### config.mk
export PLATFORM = ihp-sg13g2
export DESIGN_NAME = dmem_sync
export DESIGN_NICKNAME = d
export VERILOG_FILES = /design/src/rtl/dmem_pkg.sv /design/src/rtl/dmem_load_align.sv /design/src/rtl/dmem_sync.sv
export SDC_FILE = /design/constraint.sdc
export NUM_CORES = 1
export LEC_CHECK = 0
export ABC_AREA = 0
export BUFFER_PORTS_ARGS = -buffer_cell sg13g2_buf_4
export CORE_UTILIZATION = 60
export DETAILED_ROUTE_END_ITERATION = 7
export PLACE_DENSITY = 0.77
export SLEW_MARGIN = 20
export SYNTH_ARGS = -nofsm -noshare
export SYNTH_HDL_FRONTEND = slang
export SYNTH_SLANG_ARGS = --single-unit
### constraint.sdc
create_clock -name clk -period 3.5 [get_ports clk]
set_clock_uncertainty 0.15 [all_clocks]
set_input_delay 0.35 -clock clk [delete_from_list [all_inputs] [get_ports clk]]
set_output_delay 0.35 -clock clk [all_outputs]
set_load 0.05 [all_outputs]
### src/rtl/dmem_pkg.sv
// Shared encodings and lane helpers for the synchronous MIPS data memory.
// Provides access-size codes, FSM states, the byte-lane mask and the alignment predicate.
// Pure definitions only, so it has no latency and no flow control.
package dmem_pkg;

  localparam logic [1:0] SZ_BYTE = 2'b00;
  localparam logic [1:0] SZ_HALF = 2'b01;
  localparam logic [1:0] SZ_WORD = 2'b10;

  typedef enum logic {
    ST_INIT = 1'b0,
    ST_RUN  = 1'b1
  } state_t;

  // Reserved size 2'b11 falls through to word handling.
  function automatic logic [3:0] lane_mask(input logic [1:0] size, input logic [1:0] off);
    case (size)
      SZ_BYTE: lane_mask = 4'b0001 << off;
      SZ_HALF: lane_mask = off[1] ? 4'b1100 : 4'b0011;
      default: lane_mask = 4'b1111;
    endcase
  endfunction

  function automatic logic is_aligned(input logic [1:0] size, input logic [1:0] off);
    case (size)
      SZ_BYTE: is_aligned = 1'b1;
      SZ_HALF: is_aligned = ~off[0];
      default: is_aligned = (off == 2'b00);
    endcase
  endfunction

endpackage

### src/rtl/dmem_load_align.sv
// Load aligner: picks the addressed byte/half/word lanes out of a word and extends to 32 bits.
// Combinational, zero latency.
// No flow control; output follows the inputs.
module dmem_load_align
  import dmem_pkg::*;
(
  input  logic [31:0] word,
  input  logic [1:0]  offset,
  input  logic [1:0]  size,
  input  logic        unsigned_ld,
  output logic [31:0] value
);

  logic [7:0]  sel_byte;
  logic [15:0] sel_half;

  always_comb begin
    sel_byte = word[{offset, 3'b000} +: 8];
    sel_half = offset[1] ? word[31:16] : word[15:0];
    case (size)
      SZ_BYTE: value = {{24{sel_byte[7] & ~unsigned_ld}}, sel_byte};
      SZ_HALF: value = {{16{sel_half[15] & ~unsigned_ld}}, sel_half};
      default: value = word;
    endcase
  end

endmodule

### src/rtl/dmem_sync.sv
// Byte-addressed synchronous data memory with a post-reset clear sweep; DMEM_BYPASS_EN selects write-first reads.
// Writes land at the clock edge; reads register result with a one-cycle rd_valid strobe (latency 1).
// Never stalls in RUN; ready is low only while the clear sweep runs, and requests are ignored then.
module dmem_sync
  import dmem_pkg::*;
#(
  parameter int DEPTH          = 32,
  parameter int ADDR_WIDTH     = 32,
  parameter int CLEAR_ON_RESET = 1
) (
  input  logic                  clk,
  input  logic                  reset,
  input  logic                  MemWrite,
  input  logic                  MemRead,
  input  logic [1:0]            size,
  input  logic                  unsigned_ld,
  input  logic [ADDR_WIDTH-1:0] dir,
  input  logic [31:0]           dataInput,
  output logic [31:0]           result,
  output logic                  rd_valid,
  output logic                  ready,
  output logic                  misalign
);

  localparam int IW = $clog2(DEPTH);

  logic [31:0]   mem [DEPTH];
  state_t        state;
  logic [IW-1:0] cnt;

  logic [IW-1:0] widx;
  logic [1:0]    off;
  logic          aligned;
  logic [3:0]    mask;
  logic [31:0]   wdata;
  logic [31:0]   old_word;
  logic [31:0]   merged;
  logic [31:0]   rd_word;
  logic [31:0]   ld_value;
  logic          run;
  logic          unused_dir;

  // Upper address bits only alias onto the same words.
  assign unused_dir = ^dir;

  assign widx     = dir[IW+1:2];
  assign off      = dir[1:0];
  assign aligned  = is_aligned(size, off);
  assign mask     = lane_mask(size, off);
  assign old_word = mem[widx];
  assign run      = (state == ST_RUN);
  assign ready    = run;

  always_comb begin
    case (size)
      SZ_BYTE: wdata = {4{dataInput[7:0]}};
      SZ_HALF: wdata = {2{dataInput[15:0]}};
      default: wdata = dataInput;
    endcase
    merged = old_word;
    for (int i = 0; i < 4; i++) begin
      if (mask[i]) merged[8*i +: 8] = wdata[8*i +: 8];
    end
`ifdef DMEM_BYPASS_EN
    rd_word = MemWrite ? merged : old_word;
`else
    rd_word = old_word;
`endif
  end

  dmem_load_align u_load_align (
    .word        (rd_word),
    .offset      (off),
    .size        (size),
    .unsigned_ld (unsigned_ld),
    .value       (ld_value)
  );

  // Storage carries no reset; the INIT sweep is what clears it.
  always_ff @(posedge clk) begin
    if (!reset) begin
      if (state == ST_INIT) begin
        mem[cnt] <= '0;
      end else if (MemWrite && aligned) begin
        mem[widx] <= merged;
      end
    end
  end

  always_ff @(posedge clk or posedge reset) begin
    if (reset) begin
      state    <= (CLEAR_ON_RESET != 0) ? ST_INIT : ST_RUN;
      cnt      <= '0;
      result   <= '0;
      rd_valid <= 1'b0;
      misalign <= 1'b0;
    end else begin
      rd_valid <= 1'b0;
      misalign <= 1'b0;
      if (!run) begin
        cnt <= cnt + 1'b1;
        if (cnt == IW'(DEPTH - 1)) state <= ST_RUN;
      end else if (MemRead || MemWrite) begin
        if (!aligned) begin
          misalign <= 1'b1;
        end else if (MemRead) begin
          result   <= ld_value;
          rd_valid <= 1'b1;
        end
      end
    end
  end

endmodule

==> results of run 1 <==
kinds of logic (layout without fill, tap and decap cells):
family | after synthesis | after routing
AO/OA/AOI/OAI | 1178 | 1178
AND/OR/NAND/NOR | 1382 | 1382
XOR/XNOR | 5 | 5
flip-flops | 1064 | 1064
other | 1 | 1024
multiplexers | 410 | 410
buffers and inverters | 525 | 972
cells in the mapped netlist, drive strengths merged (3+ instances only):
| cell | number | area share [%] |
|---|---|---|
| a21o | 12 | 0.16 |
| a21oi | 35 | 0.33 |
| a221oi | 15 | 0.23 |
| a22oi | 9 | 0.10 |
| and2 | 19 | 0.18 |
| buf | 510 | 9.2 |
| dfrbpq | 1064 | 55 |
| inv | 15 | 0.088 |
| mux2 | 142 | 2.7 |
| mux4 | 268 | 11 |
| nand2 | 1134 | 8.7 |
| nand2b | 63 | 0.61 |
| nand3 | 26 | 0.25 |
| nand4 | 3 | 0.034 |
| nor2 | 81 | 0.62 |
| nor2b | 13 | 0.12 |
| nor3 | 20 | 0.19 |
| nor4 | 16 | 0.33 |
| o21ai | 1107 | 11 |
| xnor2 | 4 | 0.061 |
flip-flops by register name, indices dropped and copies added (netlist names):
signal / count
cnt: 5
mem: 1024
misalign: 1
rd_valid: 1
ready: 1
result: 32
report_power, final:
group	internal, mW	total [mW]	switching (mW)
combinational	0.608	1.39	0.778
sequential	16.6	16.7	0.0524
clock	7.77	11.6	3.79
worst max path at each step:
| stage | end | cells past startpoint |
|---|---|---|
| after floorplan | mem[0][4] | 12 |
| after detailed placement | mem[26][25] | 9 |
| after global placement | mem[13][23] | 10 |
| final | mem[9][28] | 8 |
| after global routing | mem[13][27] | 8 |
| after CTS | mem[13][4] | 9 |
worst reg2reg max path: cells and delay by family (launching register included):
family / cells / stage delay, ps
buf+inv: 3 / 720
flops: 1 / 210
compound gates: 2 / 550
simple gates: 3 / 960
metal layers:
layer / track usage, % / up-vias / share of wire (%)
Metal5: 0.1116 / - / 0.34
Metal4: 0.6546 / 31 / 5.1
Metal3: 21.34 / 1233 / 45
Metal2: 31.86 / 17930 / 50
Metal1: - / 18860 / -
cells in the final DEF (no fill, tap or decap), types with 13 or more instances in the layout:
| cell type | count |
|---|---|
| buf_16 | 187 |
| o21ai_1 | 1107 |
| buf_2 | 94 |
| nor2_1 | 81 |
| nand2b_1 | 62 |
| a221oi_1 | 15 |
| and2_1 | 19 |
| inv_1 | 14 |
| tiehi | 1024 |
| nand3_1 | 26 |
| mux2_1 | 142 |
| buf_1 | 567 |
| mux4_1 | 268 |
| nor3_1 | 20 |
| nor4_2 | 13 |
| dfrbpq_1 | 1064 |
| nor2b_1 | 13 |
| nand2_1 | 1123 |
| a21oi_1 | 35 |
| buf_4 | 100 |
stage by stage:
step                worst slack (ps)  util, %  hold slack [ps]
floorplan                       1612        -            111.8
global placement               467.1    63.61            120.4
detailed placement             414.0    63.61            125.1
CTS                            784.7    69.01            70.14
global route                   593.5    69.01            90.56
finish                         764.5    69.01            129.0
cell type report:
type | count | area [um2] | area share (%)
multi-input cells | 2975 | 34260 | 31.44
inverters | 15 | 83.46 | 0.07657
repair buffers | 770 | 6610 | 6.064
flip-flops and latches | 1064 | 52120 | 47.82
clock buffers | 187 | 8482 | 7.782
tie cells | 1024 | 7432 | 6.818
==> out/qor.txt, run 1 <==
R2r setup slk: 760 ps
Worst Setup End Kind: register
Routed WL: 196900 um
WP data arrival: 2840 ps
Hold endpoint: mem[24][24]
Drt drc: 0
Final net count: 6103
Compound-gate portion of the synthesized area: 11.37%
Overflow left after global routing: 0
H-tree lvl count: 5
Slew Limit Fails: 0
Sequential fraction of the synthesis area: 54.72%
GRT Total Usage: 13.24%
Crit. Startpoint: ready
Worst path top cell family by delay: simple AND/OR/NAND/NOR gates
Reg clk slew, reported paths: 30 ps
Tap cell count: 0
P per Cell Area: 271.7 mW/mm2
Fmax: 0.3656 GHz
Syn. warnings: 1
FF-to-FF Start: ready
Num CTS Buffers: 182
Metal3 Wirelength: 88060 um
Vias in the first global route: 37530
Synth cell types: 34
XOR/XNOR Fraction of Synth Area: 0.07620%
Wl on Metal2: 98080 um
R2R Path End: mem[9][28]
Required @ worst endpoint: 3610 ps
Mapped Area: 0.09525 mm2
Post-CTS Resized: 0
Starting density of the core: 60.31%
Design Area, Final: 0.1090 mm2
Critical path buffer and inverter count: 3
Max Cap Viol: 0
Max FO, Critical Path: 8
Die X: 433.4 um
Maximum vdd drop: 0.01287 V
ANT nets after route: 0
Tmin final: 2735 ps
Sink Count: 1064
Final GP Congestion: 0.5321
Inst Count DP: 5845
Antenna violations before repair: 2
Row cnt: 105
Cell Count, Final, Fillers Out: 6035
HPWL Detailed: 147500 um
Ys flop type: dfrbpq_1
Simple-Gate Fraction of Synth Area: 11.10%
Filler cells: 6716
R2R depth: 8
Final Hold Viols: 0
Via density: 6.307
CTS tree: done
Io pins: 106
Skew-Pair Late Insertion Delay: 410 ps
PortBufs: 80
Core area: 0.1579 mm2
Area of placed instances: 0.1005 mm2
Setup Buffers After CTS: 0
Period utilisation layout: 78.16%
Cells along the critical path: and4_1, buf_1, nand2_1, o21ai_1, nand2_1, buf_2, buf_1, o21ai_1
Slew HR: 66.48%
Worst-margin pin slew: 840.6 ps
Syn Inst Count: 4565
WL/cell: 32.63 um
Ratio of cells with drive above 1 in the final layout: 6.843%
Status: finished with violations
Bufs on Longest Clock Path: 4
Pleak: 3833 nW
Critical path class: reg -> reg
CP max stage cell: nand2_1
Cts-stage hold buffer count: 3
Mux cell area share after synthesis: 13.43%
Largest net degree at the start of global routing: 17
Max-fanout violation count: 1
Biggest cell delay along the critical path: 640 ps
Root buf cell: buf_16
Die area: 0.1879 mm2
Failing checks: max-fanout violations
First-pass GRT wire length: 290100 um
CP startpoint kind: register
Mapped Avg Cell Area: 20.87 um2
RSZ-0062 raised after global routing: false
DRT iter0 DRCs: 2622
First drt pass iteration count: 5
Die H: 433.4 um
WHS Path Cells: 2
Fin Setup TNS: 0 ps
Ant. Diodes: 0
Total power: 29.62 mW
Layout Area Growth over Synthesis: 14.43%
Synth Register Bits: 1064
Setup violators final: 0
Metal4 Wirelength: 10100 um
Worst Hold Class: reg -> reg
Via count: 38060
Worst hold start: mem[24][24]
Main combinational cell family by area after synthesis: multiplexers
(Power assumes the default switching activity.)
==> run 2: changes to the inputs <==
Settings changed: ABC_AREA 0 to 1.
Clock period 3.5 ns to 2.7 ns, I/O delays scaled along.
==> run 2 against run 1 <==
  * The flow still finishes with violations (max-fanout violations)
  * Worst setup slack got worse by 660 ps
  * First-iteration DRC count is 44% higher
  * Global-route usage up 1.2 points
  * Register-to-register slack worse by 480 ps
  * Die area increased by 7.6%
  * Clock-buffer cell count unchanged
  * Non-clock buffer count is 332 higher
  * Critical path type is now in -> reg
  * Critical endpoint is now mem[1][5]
  * Largest cell class unchanged
==> out/qor.txt, run 2 <==
Vias in the first global route: 45980 (was 37530)
Routed WL: 231100 um (was 196900 um)
Metal3 Wirelength: 103100 um (was 88060 um)
Final Hold Viols: 0 (unchanged)
Required @ worst endpoint: 2820 ps (was 3610 ps)
Ys flop type: dfrbpq_1 (unchanged)
Slew HR: 80.19% (was 66.48%)
Final GP Congestion: 0.5210 (was 0.5321)
PortBufs: 80 (unchanged)
Design Area, Final: 0.1161 mm2 (was 0.1090 mm2)
WP data arrival: 2720 ps (was 2840 ps)
HPWL Detailed: 171200 um (was 147500 um)
Status: finished with violations (unchanged)
First-pass GRT wire length: 343200 um (was 290100 um)
CTS tree: done (unchanged)
Max-fanout violation count: 1 (unchanged)
Largest net degree at the start of global routing: 17 (unchanged)
Synth top area share: 50.53% (was 54.72%)
Worst Hold Class: in -> reg (was reg -> reg)
Antenna violations before repair: 0 (was 2)
ANT nets after route: 0 (unchanged)
Die X: 449.6 um (was 433.4 um)
Fmax: 0.3849 GHz
Syn Inst Count: 6097 (was 4565)
Die H: 449.6 um (was 433.4 um)
Max Cap Viol: 0 (unchanged)
Ant. Diodes: 0 (unchanged)
Top post-synthesis cells by area: dfrbpq_1 (51%), o21ai_1 (12%), nand2_1 (9.3%) (was dfrbpq_1 (55%), mux4_1 (11%), o21ai_1 (11%))
Wl on Metal2: 108400 um (was 98080 um)
Critical path class: in -> reg (was reg -> reg)
Max FO, Critical Path: 8 (unchanged)
CP startpoint kind: input pin (was register)
Period utilisation layout: 96.23%
Via density: 6.190 (was 6.307)
Worst path top cell family by delay: buffers and inverters (was simple AND/OR/NAND/NOR gates)
Most frequent cells in the layout: o21ai_1 (1415), nand2_1 (1315), dfrbpq_1 (1064) (was nand2_1 (1123), o21ai_1 (1107), dfrbpq_1 (1064))
Mux cell area share after synthesis: 0% (was 13.43%)
Tap cell count: 0 (unchanged)
Most frequent cell after synthesis: o21ai_1 (was nand2_1)
Layout Area Growth over Synthesis: 12.55% (was 14.43%)
Post-CTS Resized: 0 (unchanged)
Fin util: 68.02% (was 69.01%)
Bufs on Longest Clock Path: 4 (unchanged)
Worst-margin pin slew: 496.7 ps (was 840.6 ps)
Setup violators final: 0 (unchanged)
Critical path buffer and inverter count: 7 (was 3)
Biggest cell delay along the critical path: 360 ps (was 640 ps)
Synth Register Bits: 1064 (unchanged)
Starting density of the core: 60.44% (was 60.31%)
Compound-gate portion of the synthesized area: 18.01% (was 11.37%)
XOR/XNOR Fraction of Synth Area: 0.05629% (was 0.07620%)
Failing checks: max-fanout violations (unchanged)
Io pins: 106 (unchanged)
Main combinational cell family by area after synthesis: compound AO/OA/AOI/OAI gates (was multiplexers)
Cells along the critical path: dlygate4sd3_1, buf_4, nor2_2, inv_8, nand2_2, nand4_1, buf_2, nor2_1, a21oi_2, nor2_1, buf_1, nand2_2, buf_4, buf_1, o21ai_1 (was and4_1, buf_1, nand2_1, o21ai_1, nand2_1, buf_2, buf_1, o21ai_1)
Slew Limit Fails: 0 (unchanged)
Via count: 48220 (was 38060)
Max reg flops: 1024 (unchanged)
H-tree lvl count: 5 (unchanged)
Root buf cell: buf_16 (unchanged)
Pleak: 4151 nW (was 3833 nW)
Metal4 Wirelength: 19010 um (was 10100 um)
Core area: 0.1707 mm2 (was 0.1579 mm2)
Simple-Gate Fraction of Synth Area: 16.56% (was 11.10%)
Mapped Area: 0.1031 mm2 (was 0.09525 mm2)
Drt drc: 0 (unchanged)
Sequential fraction of the synthesis area: 50.53% (was 54.72%)
Worst Setup End Kind: register (unchanged)
CP max stage cell: dlygate4sd3_1 (was nand2_1)
Area of placed instances: 0.1075 mm2 (was 0.1005 mm2)
Most common cell after layout, fill and taps aside: o21ai_1 (was nand2_1)
Row cnt: 109 (was 105)
Top post-synthesis cells by count: o21ai_1 (1415), nand2_1 (1315), dfrbpq_1 (1064) (was nand2_1 (1123), o21ai_1 (1107), dfrbpq_1 (1064))
Mapped Avg Cell Area: 16.92 um2 (was 20.87 um2)
Largest regs: mem x1024, result x32, cnt x5 (unchanged)
Most flop-heavy register: mem (unchanged)
Maximum vdd drop: 0.01124 V (was 0.01287 V)
Ratio of cells with drive above 1 in the final layout: 9.127% (was 6.843%)
DRT iter0 DRCs: 3786 (was 2622)
Num CTS Buffers: 182 (unchanged)
Tmin final: 2598 ps
Syn. warnings: 1 (unchanged)
Leading area contributor after synthesis: dfrbpq_1 (unchanged)
Die area: 0.2022 mm2 (was 0.1879 mm2)
P per Cell Area: 334.4 mW/mm2 (was 271.7 mW/mm2)
GRT Total Usage: 14.39% (was 13.24%)
Reg clk slew, reported paths: 20 ps (was 30 ps)
Synth cell types: 31 (was 34)
WL/cell: 29.66 um (was 32.63 um)
Final net count: 7858 (was 6103)
Sink Count: 1064 (unchanged)
Skew-Pair Late Insertion Delay: 410 ps (about the same)
Overflow left after global routing: 0 (unchanged)
Filler cells: 7991 (was 6716)
First drt pass iteration count: 5 (unchanged)
## run 2: changes by cell type in the layout (fill, tap and decap cells not counted), sizes merged, moves of 24 or more
| cell | change |
|---|---|
| a21oi | +398 |
| nand3 | +374 |
| buf | +329 |
| o21ai | +308 |
| mux4 | -268 |
| inv | +249 |
| nand2 | +231 |
| nand2b | +152 |
| mux2 | -142 |
| a21o | +87 |
| a22oi | +39 |
| nor2 | +24 |
## run 2: stage by stage
step / std cells / setup WS (ps) / power [mW] / setup TNS (ps) / hold WS [ps]
6_report: 7790 / 101.7 / 38.82 / 0 / 99.57
5_1_grt: 7790 / -9.470 / 39.55 / -21.14 / 56.87
4_1_cts: 7785 / 194.9 / 38.72 / 0 / 23.99
3_5_place_dp: 7592 / -94.69 / 23.87 / -458.9 / 127.5
3_3_place_gp: 7589 / 60.40 / 23.84 / 0 / 121.7
2_1_floorplan: 7120 / 402.7 / 23.31 / 0 / 110.1
## run 2: kinds of logic (layout without fill, tap and decap cells)
kind of cell              Yosys count  count (layout)
AOI/OAI and AO/OA                1997            1997
xor gates and xnor gates            4               4
buffers and inverters             883            1553
DFF                              1064            1064
other                               1            1024
and+or+nand+nor                  2148            2148
## run 2: repair_timing
item	4_1_cts	5_1_grt
setup endpoints to repair	0	5
hold buffers	6	0
hold endpoints to repair	8	0
setup buffers	0	5
## run 2: path summary, 6_finish.rpt
check,from,endpoint,slack [ps],depth (start not counted)
max in group asynchronous,reset,cnt[4],1280,6
worst max-delay path,size[1],mem[1][5],100,15
worst min register to register,cnt[4],cnt[4],130,1
worst min-delay path,dataInput[6],mem[26][6],100,4
worst max register to register,ready,mem[1][5],280,10
min in group asynchronous,reset,misalign,370,3
## run 2: cell type report
class / count / area, um2 / share of cell area, %
Timing Repair Buffer: 1102 / 10860 / 9.355
Inverter: 264 / 1481 / 1.275
Sequential cell: 1064 / 52120 / 44.90
Multi-Input combinational cell: 4149 / 35710 / 30.76
Clock buffer: 187 / 8482 / 7.306
Tie cell: 1024 / 7432 / 6.402
## run 2: power by group
group	switching, mW	total, mW	internal (mW)
combinational	1.47	2.16	0.686
clock	4.94	15.0	10.1
sequential	0.0673	21.6	21.6
## run 2: metal layers
metal	global-route usage [%]	share of wire, %	up-vias
Metal5	0.04695	0.24	-
Metal4	1.249	8.2	45
Metal3	23.19	45	2370
Metal2	34.15	47	22240
Metal1	-	-	23560
## run 2: tightest hold or removal path, cell delays in order
cell     delay (ps)
buf_4            70
o21ai_1         100
buf_4           130
o21ai_1          60
